**config.mk**
```make
export PLATFORM = ihp-sg13g2
export DESIGN_NAME = itch_message_encoder_flat
export DESIGN_NICKNAME = d
export VERILOG_FILES = /design/src/rtl/itch_message_encoder_if.sv /design/src/rtl/itch_message_encoder.sv /design/src/flat_wrapper.sv
export SDC_FILE = /design/constraint.sdc
export NUM_CORES = 1
export LEC_CHECK = 0
export BUFFER_PORTS_ARGS = -buffer_cell sg13g2_buf_2
export CAP_MARGIN = 20
export CORE_ASPECT_RATIO = 1.75
export CORE_MARGIN = 24
export CORE_UTILIZATION = 45
export DETAILED_ROUTE_END_ITERATION = 8
export PLACE_DENSITY = 0.69
export SKIP_CTS_REPAIR_TIMING = 1
export SLEW_MARGIN = 15
export SYNTH_ARGS = -nofsm -noshare
export SYNTH_HDL_FRONTEND = slang
export SYNTH_SLANG_ARGS = --single-unit
export TNS_END_PERCENT = 20
```
**constraint.sdc**
```tcl
create_clock -name clk -period 3.2 [get_ports clk]
set_clock_uncertainty 0.05 [all_clocks]
set_input_delay 0.64 -clock clk [delete_from_list [all_inputs] [get_ports clk]]
set_output_delay 0.64 -clock clk [all_outputs]
set_load 0.005 [all_outputs]
```
**src/rtl/itch_message_encoder_if.sv**
```systemverilog
// itch_message_encoder_if: command fields and byte-stream bundle for the ITCH encoder
interface itch_message_encoder_if;
   logic        cmd_valid;
   logic        cmd_ready;
   logic [7:0]  cmd_type;
   logic [15:0] cmd_locate;
   logic [15:0] cmd_tracking;
   logic [47:0] cmd_timestamp;
   logic [63:0] cmd_order_ref;
   logic [63:0] cmd_new_ref;
   logic        cmd_buy_sell;
   logic [31:0] cmd_shares;
   logic [31:0] cmd_price;
   logic [63:0] cmd_stock;
   logic        out_valid;
   logic        out_ready;
   logic [7:0]  out_byte;
   logic        out_start;
   logic        out_end;
   logic        err_bad_type;
   logic [31:0] msg_count;
   modport master (
      input  cmd_valid, cmd_type, cmd_locate, cmd_tracking, cmd_timestamp, cmd_order_ref,
             cmd_new_ref, cmd_buy_sell, cmd_shares, cmd_price, cmd_stock, out_ready,
      output cmd_ready, out_valid, out_byte, out_start, out_end, err_bad_type, msg_count
   );
   modport slave (
      output cmd_valid, cmd_type, cmd_locate, cmd_tracking, cmd_timestamp, cmd_order_ref,
             cmd_new_ref, cmd_buy_sell, cmd_shares, cmd_price, cmd_stock, out_ready,
      input  cmd_ready, out_valid, out_byte, out_start, out_end, err_bad_type, msg_count
   );
endinterface

```
**src/rtl/itch_message_encoder.sv**
```systemverilog
// itch_message_encoder: serializes an order-event command into a big-endian ITCH 5.0 byte stream
module itch_message_encoder #(
   parameter bit EMIT_LEN_PREFIX = 1'b0
) (
   input logic                    clk,
   input logic                    rst_n,
   itch_message_encoder_if.master bus
);
   typedef enum logic [1:0] {IDLE, LEN_HI, LEN_LO, BODY} state_t;
   state_t       state_q, state_d;
   logic [287:0] sr_q, sr_d, img;
   logic [87:0]  hdr;
   logic [5:0]   cnt_q, cnt_d, len_q, len_d, len_sel;
   logic [31:0]  msg_count_q, msg_count_d;
   logic         ready_q, first_q, first_d, valid_q, valid_d, err_q, err_d;
   logic         supported, accept, load, fire, last;
   // Build the left-aligned body image and its length from the live command fields
   always_comb begin
      hdr       = {bus.cmd_type, bus.cmd_locate, bus.cmd_tracking, bus.cmd_timestamp};
      supported = 1'b1;
      len_sel   = 6'd36;
      img       = {hdr, bus.cmd_order_ref, bus.cmd_buy_sell ? 8'h42 : 8'h53,
                   bus.cmd_shares, bus.cmd_stock, bus.cmd_price};
      case (bus.cmd_type)
         8'h41: ;
         8'h58: begin
            len_sel = 6'd23;
            img     = {hdr, bus.cmd_order_ref, bus.cmd_shares, 104'h0};
         end
         8'h44: begin
            len_sel = 6'd19;
            img     = {hdr, bus.cmd_order_ref, 136'h0};
         end
         8'h55: begin
            len_sel = 6'd35;
            img     = {hdr, bus.cmd_order_ref, bus.cmd_new_ref, bus.cmd_shares, bus.cmd_price, 8'h0};
         end
         default: supported = 1'b0;
      endcase
   end
   assign accept = bus.cmd_valid && bus.cmd_ready;
   assign load   = accept && supported;
   assign fire   = valid_q && bus.out_ready;
   assign last   = state_q == BODY && cnt_q == 6'd1;
   // State and datapath registers; reset abandons any partial message
   always_ff @(posedge clk or negedge rst_n) begin
      if (!rst_n) begin
         state_q     <= IDLE;
         sr_q        <= '0;
         cnt_q       <= '0;
         len_q       <= '0;
         msg_count_q <= '0;
         ready_q     <= 1'b0;
         first_q     <= 1'b0;
         valid_q     <= 1'b0;
         err_q       <= 1'b0;
      end else begin
         state_q     <= state_d;
         sr_q        <= sr_d;
         cnt_q       <= cnt_d;
         len_q       <= len_d;
         msg_count_q <= msg_count_d;
         ready_q     <= 1'b1;
         first_q     <= first_d;
         valid_q     <= valid_d;
         err_q       <= err_d;
      end
   end
   // Next state: header bytes and body bytes advance only on an accepted byte
   always_comb begin
      state_d = state_q;
      case (state_q)
         IDLE:    state_d = load ? (EMIT_LEN_PREFIX ? LEN_HI : BODY) : IDLE;
         LEN_HI:  state_d = fire ? LEN_LO : LEN_HI;
         LEN_LO:  state_d = fire ? BODY : LEN_LO;
         default: state_d = fire && last ? IDLE : BODY;
      endcase
   end
   // Datapath next values and stream outputs
   always_comb begin
      sr_d        = load ? img : (fire && state_q == BODY) ? {sr_q[279:0], 8'h00} : sr_q;
      cnt_d       = load ? len_sel : (fire && state_q == BODY) ? cnt_q - 6'd1 : cnt_q;
      len_d       = load ? len_sel : len_q;
      first_d     = load ? 1'b1 : fire ? 1'b0 : first_q;
      valid_d     = state_d != IDLE;
      err_d       = accept && !supported;
      msg_count_d = fire && last ? msg_count_q + 32'd1 : msg_count_q;
   end
   assign bus.cmd_ready    = ready_q && state_q == IDLE;
   assign bus.out_valid    = valid_q;
   assign bus.out_byte     = state_q == LEN_LO ? {2'b00, len_q} : state_q == BODY ? sr_q[287:280] : 8'h00;
   assign bus.out_start    = valid_q && first_q;
   assign bus.out_end      = valid_q && last;
   assign bus.err_bad_type = err_q;
   assign bus.msg_count    = msg_count_q;
endmodule

```
**src/flat_wrapper.sv**
```systemverilog
// flat-port wrapper written by rule: the top's interface ports become plain ports
module itch_message_encoder_flat 
#(
   parameter bit EMIT_LEN_PREFIX = 1'b0
)
  (clk, rst_n, bus_cmd_valid, bus_cmd_type, bus_cmd_locate, bus_cmd_tracking, bus_cmd_timestamp, bus_cmd_order_ref, bus_cmd_new_ref, bus_cmd_buy_sell, bus_cmd_shares, bus_cmd_price, bus_cmd_stock, bus_out_ready, bus_cmd_ready, bus_out_valid, bus_out_byte, bus_out_start, bus_out_end, bus_err_bad_type, bus_msg_count);
  itch_message_encoder_if bus_i ();
  input logic clk;
  input logic rst_n;
  input wire logic [$bits(bus_i.cmd_valid)-1:0] bus_cmd_valid;
  input wire logic [$bits(bus_i.cmd_type)-1:0] bus_cmd_type;
  input wire logic [$bits(bus_i.cmd_locate)-1:0] bus_cmd_locate;
  input wire logic [$bits(bus_i.cmd_tracking)-1:0] bus_cmd_tracking;
  input wire logic [$bits(bus_i.cmd_timestamp)-1:0] bus_cmd_timestamp;
  input wire logic [$bits(bus_i.cmd_order_ref)-1:0] bus_cmd_order_ref;
  input wire logic [$bits(bus_i.cmd_new_ref)-1:0] bus_cmd_new_ref;
  input wire logic [$bits(bus_i.cmd_buy_sell)-1:0] bus_cmd_buy_sell;
  input wire logic [$bits(bus_i.cmd_shares)-1:0] bus_cmd_shares;
  input wire logic [$bits(bus_i.cmd_price)-1:0] bus_cmd_price;
  input wire logic [$bits(bus_i.cmd_stock)-1:0] bus_cmd_stock;
  input wire logic [$bits(bus_i.out_ready)-1:0] bus_out_ready;
  output wire logic [$bits(bus_i.cmd_ready)-1:0] bus_cmd_ready;
  output wire logic [$bits(bus_i.out_valid)-1:0] bus_out_valid;
  output wire logic [$bits(bus_i.out_byte)-1:0] bus_out_byte;
  output wire logic [$bits(bus_i.out_start)-1:0] bus_out_start;
  output wire logic [$bits(bus_i.out_end)-1:0] bus_out_end;
  output wire logic [$bits(bus_i.err_bad_type)-1:0] bus_err_bad_type;
  output wire logic [$bits(bus_i.msg_count)-1:0] bus_msg_count;
  assign bus_i.cmd_valid = bus_cmd_valid;
  assign bus_i.cmd_type = bus_cmd_type;
  assign bus_i.cmd_locate = bus_cmd_locate;
  assign bus_i.cmd_tracking = bus_cmd_tracking;
  assign bus_i.cmd_timestamp = bus_cmd_timestamp;
  assign bus_i.cmd_order_ref = bus_cmd_order_ref;
  assign bus_i.cmd_new_ref = bus_cmd_new_ref;
  assign bus_i.cmd_buy_sell = bus_cmd_buy_sell;
  assign bus_i.cmd_shares = bus_cmd_shares;
  assign bus_i.cmd_price = bus_cmd_price;
  assign bus_i.cmd_stock = bus_cmd_stock;
  assign bus_i.out_ready = bus_out_ready;
  assign bus_cmd_ready = bus_i.cmd_ready;
  assign bus_out_valid = bus_i.out_valid;
  assign bus_out_byte = bus_i.out_byte;
  assign bus_out_start = bus_i.out_start;
  assign bus_out_end = bus_i.out_end;
  assign bus_err_bad_type = bus_i.err_bad_type;
  assign bus_msg_count = bus_i.msg_count;
  itch_message_encoder #(.EMIT_LEN_PREFIX(EMIT_LEN_PREFIX)) u_core (.clk(clk), .rst_n(rst_n), .bus(bus_i));
endmodule
```
==> results of run 1 <==
==> worst register-to-register path, delay by kind of cell (launching register included) <==
family / cells / stage delay, ns
compound gates: 3 / 0.60
buf+inv: 4 / 0.76
flops: 1 / 0.18
simple gates: 2 / 0.48
==> flip-flops by register name (all words and copies together), names as in the netlist <==
name and flops:
u_core.bus.err_bad_type 1, u_core.bus.msg_count 32, u_core.bus.out_valid 1, u_core.cnt_q 6
u_core.first_q 1, u_core.len_q 4, u_core.ready_q 1, u_core.sr_q 288
u_core.state_q 2
==> kinds of logic after synthesis <==
logic type	Yosys count	share of synthesized area, %
AO/OA/AOI/OAI	698	23.28
XOR/XNOR	33	1.569
buffers and inverters	421	10.02
flip-flops	336	53.92
multiplexers	9	0.5349
other	1	0.02377
AND/OR/NAND/NOR	358	10.65
==> layout make-up <==
cell class	instances	area [um2]	area share, %
Sequential cell	336	16460	44.33
Inverter	254	1383	3.723
Timing Repair Buffer	678	5683	15.30
Clock buffer	57	2586	6.963
Tie cell	1	7.258	0.01955
Multi-Input combinational cell	1098	11010	29.66
==> layer usage <==
layer / up-vias / share of wire (%) / routed length, um / GRT usage [%]
Metal1: 7949 / - / - / -
Metal2: 7579 / 46 / 38610 / 25.94
Metal3: 641 / 48 / 40320 / 18.59
Metal4: 10 / 5.5 / 4634 / 0.6191
Metal5: - / 0.086 / 72 / 0
==> through the flow <==
step / cells / util (%) / power, mW
6_report: 2424 / 55.46 / 14.65
3_3_place_gp: 2367 / 51.60 / 10.69
3_5_place_dp: 2367 / 51.60 / 10.79
2_1_floorplan: 1856 / - / 9.850
4_1_cts: 2424 / 55.46 / 14.65
5_1_grt: 2424 / 55.46 / 15.20
==> how the worst max path moves through the flow <==
stage	slack, ns	start	end
floorplan	1.40	bus_cmd_type[4]	u_core.sr_q[118]$_DFFE_PN0P_
global placement	0.60	bus_cmd_type[6]	u_core.sr_q[177]$_DFFE_PN0P_
detailed placement	0.58	bus_cmd_type[6]	u_core.sr_q[173]$_DFFE_PN0P_
CTS	0.90	bus_cmd_type[6]	u_core.sr_q[203]$_DFFE_PN0P_
global route	0.74	bus_cmd_type[4]	u_core.sr_q[177]$_DFFE_PN0P_
finish	0.78	bus_cmd_type[6]	u_core.sr_q[203]$_DFFE_PN0P_
==> power by group through the flow <==
stage	clock, mW	combinational, mW	sequential [mW]
6_report	3.85	2.36	8.44
5_1_grt	4.03	2.64	8.54
4_1_cts	3.88	2.34	8.44
3_5_place_dp	0	2.33	8.46
3_3_place_gp	0	2.25	8.44
2_1_floorplan	0	1.66	8.19
==> cell usage in the layout (no fill, tap or decap), types with 25 or more instances in the layout <==
| cell type | n |
|---|---|
| buf_2 | 403 |
| a22oi_1 | 339 |
| dfrbpq_1 | 336 |
| o21ai_1 | 277 |
| buf_1 | 272 |
| inv_1 | 254 |
| nand2_1 | 79 |
| nand3_1 | 79 |
| nand2b_1 | 79 |
| buf_16 | 57 |
| a21oi_1 | 47 |
| xnor2_1 | 27 |
| and2_1 | 25 |
| a221oi_1 | 25 |
==> impl_metrics.csv, run 1 <==
group,metric,value,unit
cells_and_area,antenna_cells,0,
critical_path,cp.required,3.29,ns
pwr,power_frac_comb,16.1,%
critical_path,max_stage_delay,0.42,ns
sta,holdWs,0.2276,ns
pwr,switchingPower,3.237,mW
sta,drv_fanout,0,
floorplan,die_w,244.9,um
cells_and_area,drive_gt1_share,19.47,%
clock_network,clock_latency,0.28,ns
clock_network,cts.clk_slew.worst_paths,0.03,ns
pwr,internal_power,11.41,mW
yosys,yosysTopAreaCell,"dfrbpq_1",
floorplan,start_util,45.62,%
floorplan,ios,394,
clock_network,cts_tree,"done",
hold_path,min_from,"u_core.bus.msg_count[31]$_DFFE_PN0P_",
placed_design,dp_worst_setup_slack,0.5793,ns
yosys,ys_seq_elements,336,
sta,hold_violations,0,
clock_network,cts.path.max_buffers,3,
grt,grt_use_total,11.09,%
cells_and_area,final_nets,2769,
placed_design,finalWeightedCongestion,0.6220,
yosys,avgSynthCellArea,16.45,um2
placed_design,port_buffers,393,
critical_path,crit_buf_inv,4,
floorplan,die_area,96170,um2
critical_path,slowest_stage,"a21oi_1",
cells_and_area,design_area,37130,um2
critical_path,cp_max_fo,8,
yosys,synthFlopType,"dfrbpq_1",
critical_path,crit_path_cell_trace,"buf_2 > nor2b_1 > nand4_1 > a21oi_1 > buf_2 > buf_1 > buf_1 > a22oi_1 > o21ai_1",
pwr,seq_power_share,57.6,%
critical_path,cp.depth,9,
clock_network,h-tree-depth,3,
sta,fmax,412.4,MHz
run_status,outcome,"complete, no violations",
grt,grt_pass1_wl,122600,um
sta,rsz0062_at_grt,"no",
sta,drv_slew,0,
yosys,yosysMostFrequentCell,"a22oi_1",
floorplan,tapCellCount,0,
drt,via_per_inst,6.675,
pwr,power_density,394.6,nW/um2
critical_path,path_class,"primary input to flip-flop",
cells_and_area,fillers,3685,
cells_and_area,area_delta_synth_final,21.58,%
drt,ant_nets,0,
drt,wl_per_cell,34.51,um
critical_path,cpLargestDelayFamily,"buffers and inverters",
yosys,synth_nets,2205,
floorplan,num_rows,90,
sta,fin_ws,0.7752,ns
drt,drcViolationCount,0,
pwr,power.leakage,2101,nW
sta,fin_crit,2.425,ns
clock_network,cts.sinks,336,
critical_path,worst_r2r_startpoint,"u_core.state_q[1]$_DFF_PN0_",
yosys,ys_warn_count,1,
critical_path,worstRegToRegCells,9,
grt,antenna_found_initial,0,
critical_path,reg2reg_to,"u_core.sr_q[203]$_DFFE_PN0P_",
yosys,synth_common_cells,"a22oi_1, dfrbpq_1, o21ai_1",
critical_path,rrSetupSlack,0.99,ns
critical_path,setup.worst_path.start_class,"primary input",
grt,grt_start_max_net_pins,9,
yosys,ys_top_cells_by_area,"dfrbpq_1, a22oi_1, o21ai_1, inv_1, nand2b_1",
floorplan,die_h,392.6,um
floorplan,core_area,66950,um2
hold_path,hp-class,"flip-flop to flip-flop",
drt,finalWirelength,83640,um
drt,drt_iter0_drc,1216,
critical_path,critPathCaptureType,"flip-flop",
yosys,syn_inst,1856,
pwr,p_sw_share,22.09,%
hold_path,whs_endpoint,"u_core.bus.msg_count[31]$_DFFE_PN0P_",
sta,setup_viol,0,
sta,tns,0,ns
yosys,yosysUniqueCellTypes,34,
yosys,seq_area_frac_synth,53.92,%
clock_network,clockRootBuffer,"buf_16",
critical_path,cp.arrival,2.51,ns
sta,worst_slew_pin_slew,0.4439,ns
placed_design,place_area,34550,um2
pwr,vdd_drop_max,6.927,mV
drt,vias,16180,
sta,slew_headroom,82.30,%
drt,dr.pass1.iters,5,
sta,final.period_utilization,75.78,%
yosys,synthesis.area,30540,um2
job,drv_cap,0,
grt,globalRouteOverflowTotal,0,
hold_path,hold_depth,1,
yosys,synth_top_area_share,53.92,%
pwr,power_frac_clock,26.3,%
clock_network,cts_made_buffers,51,
grt,grt_pass1_vias,16470,
placed_design,hpwlAfterDp,69060,um
No activity file was read; power rests on OpenSTA's default activity.
==> inputs of run 2 (changes only) <==
PLACE_DENSITY = 0.72   (was 0.69)
clock period = 2.1 ns   (was 3.2 ns; I/O delays follow)
==> impl_metrics.csv, run 2 (same netlist as run 1, synthesis figures left out) <==
group,metric,value,unit
sta,tns,0,ns
critical_path,crit_path_cell_trace,"nor2_2 > nand4_1 > a21o_1 > nand2_1 > buf_8 > buf_1 > buf_1 > o21ai_1",
cells_and_area,final_cell_mix,"buf_2, a22oi_1, dfrbpq_1, o21ai_1, buf_1",
critical_path,crit_end,"u_core.sr_q[164]$_DFFE_PN0P_",
critical_path,slowest_stage,"nand2_1",
placed_design,hpwlAfterDp,68990,um
job,drv_cap,0,
cells_and_area,fillers,3609,
cells_and_area,regArea,16460,um2
drt,ant_nets,0,
drt,dr.pass1.iters,5,
critical_path,max_stage_delay,0.27,ns
placed_design,dp_worst_setup_slack,-0.09905,ns
drt,wl_per_cell,34.11,um
clock_network,clock_latency,0.28,ns
cells_and_area,drive_gt1_share,21.42,%
floorplan,die_area,96170,um2
sta,hold_violations,0,
grt,globalRouteOverflowTotal,0,
pwr,vdd_drop_max,9.088,mV
cells_and_area,multi_input_area,11010,um2
drt,finalWirelength,84090,um
drt,wirelength_metal2,40230,um
grt,grt_pass1_wl,124500,um
critical_path,cp_max_fo,8,
critical_path,setup.worst_path.start_class,"flip-flop",
sta,drv_slew,0,
critical_path,cp.arrival,2.05,ns
grt,antenna_found_initial,0,
grt,grt_start_max_net_pins,9,
sta,rsz0062_at_grt,"no",
drt,via_per_inst,6.673,
critical_path,cpMostUsedCell,"buf_1",
sta,fin_ws,0.1593,ns
floorplan,num_rows,90,
placed_design,placedCellCount,2408,
drt,drcViolationCount,0,
floorplan,die_h,392.6,um
drt,drt_iter0_drc,1206,
run_status,outcome,"complete, no violations",
sta,slew_headroom,83.91,%
grt,grt_use_total,11.20,%
cells_and_area,final_common_cell,"buf_2",
critical_path,reg2reg_to,"u_core.sr_q[164]$_DFFE_PN0P_",
pwr,power.leakage,2082,nW
sta,holdWs,0.2338,ns
sta,fin_crit,1.941,ns
cells_and_area,final_nets,2810,
cells_and_area,largest_reg_flops,288,
critical_path,worst_r2r_startpoint,"u_core.state_q[0]$_DFF_PN0_",
clock_network,cts_made_buffers,51,
clock_network,cts_tree,"done",
drt,dr_wl_metal4,4055,um
critical_path,cp.required,2.21,ns
cells_and_area,final_cell_count_no_fill,2465,
cells_and_area,antenna_cells,0,
grt,grt_pass1_vias,16780,
critical_path,path_class,"flip-flop to flip-flop",
clock_network,cts.path.max_buffers,3,
clock_network,cts.sinks,336,
hold_path,hp-class,"flip-flop to flip-flop",
sta,worst_slew_pin_slew,0.4035,ns
critical_path,worstRegToRegCells,8,
clock_network,h-tree-depth,3,
floorplan,tapCellCount,0,
cells_and_area,area_delta_synth_final,23.68,%
sta,setup_viol,0,
placed_design,finalWeightedCongestion,0.6172,
critical_path,critPathCaptureType,"flip-flop",
floorplan,die_w,244.9,um
floorplan,start_util,45.62,%
drt,vias,16450,
drt,wl_metal3,39800,um
sta,final.period_utilization,92.41,%
cells_and_area,post-route-util,56.42,%
cells_and_area,regMostFlops,"u_core.sr_q",
floorplan,ios,394,
pwr,power_density,595.6,nW/um2
critical_path,rrSetupSlack,0.16,ns
clock_network,cts.clk_slew.worst_paths,0.03,ns
clock_network,clockRootBuffer,"buf_16",
sta,fmax,515.3,MHz
placed_design,port_buffers,393,
critical_path,crit_path_start,"u_core.state_q[0]$_DFF_PN0_",
sta,drv_fanout,0,
floorplan,core_area,66950,um2
## run 2: cell count changes in the layout (fill, tap and decap cells not counted)
cell,before,now
buf_1,272,257
buf_2,403,438
buf_4,2,9
buf_8,1,15
## run 2: power breakdown
part	internal, mW	switching (mW)
Combinational	1.66	2.10
Sequential	11.9	0.953
Clock	3.94	1.94
Total	17.5	5.00
## run 2: area by class of cell
type	count	area share, %
sequential	336	43.58
multi-input combinational	1098	29.16
timing repair buffer	719	16.74
clock buffer	57	6.845
inverter	254	3.660
tie	1	0.01921
## run 2: critical path: cells and delay by family (launching register included)
| kind | cells | cell delay (ns) |
|---|---|---|
| flip-flops | 1 | 0.23 |
| AND/OR/NAND/NOR | 3 | 0.69 |
| buffers and inverters | 3 | 0.52 |
| AO/OA/AOI/OAI | 2 | 0.33 |
## run 2: layer usage
metal / part of all wire [%] / GRT usage [%]
Metal2: 48 / 26.89
Metal3: 47 / 18.45
Metal4: 4.8 / 0.3563
Metal5: 0.0024 / 0
## run 2: stage by stage
stage	cell area, um2	total power, mW
floorplan	30540	15.01
global placement	35180	16.36
detailed placement	35190	16.57
CTS	37770	22.46
global route	37770	23.32
finish	37770	22.50
## run 2: worst min-delay path by stage
stage / startpoint / end / slack [ns] / depth (start not counted)
3_3_place_gp: u_core.bus.msg_count[31]$_DFFE_PN0P_ / u_core.bus.msg_count[31]$_DFFE_PN0P_ / 0.22 / 1
5_1_grt: bus_cmd_price[0] / u_core.sr_q[0]$_DFFE_PN0P_ / 0.22 / 3
3_5_place_dp: u_core.bus.msg_count[31]$_DFFE_PN0P_ / u_core.bus.msg_count[31]$_DFFE_PN0P_ / 0.22 / 1
6_report: u_core.bus.msg_count[31]$_DFFE_PN0P_ / u_core.bus.msg_count[31]$_DFFE_PN0P_ / 0.23 / 1
4_1_cts: bus_cmd_price[0] / u_core.sr_q[0]$_DFFE_PN0P_ / 0.22 / 3
2_1_floorplan: u_core.bus.msg_count[31]$_DFFE_PN0P_ / u_core.bus.msg_count[31]$_DFFE_PN0P_ / 0.22 / 1
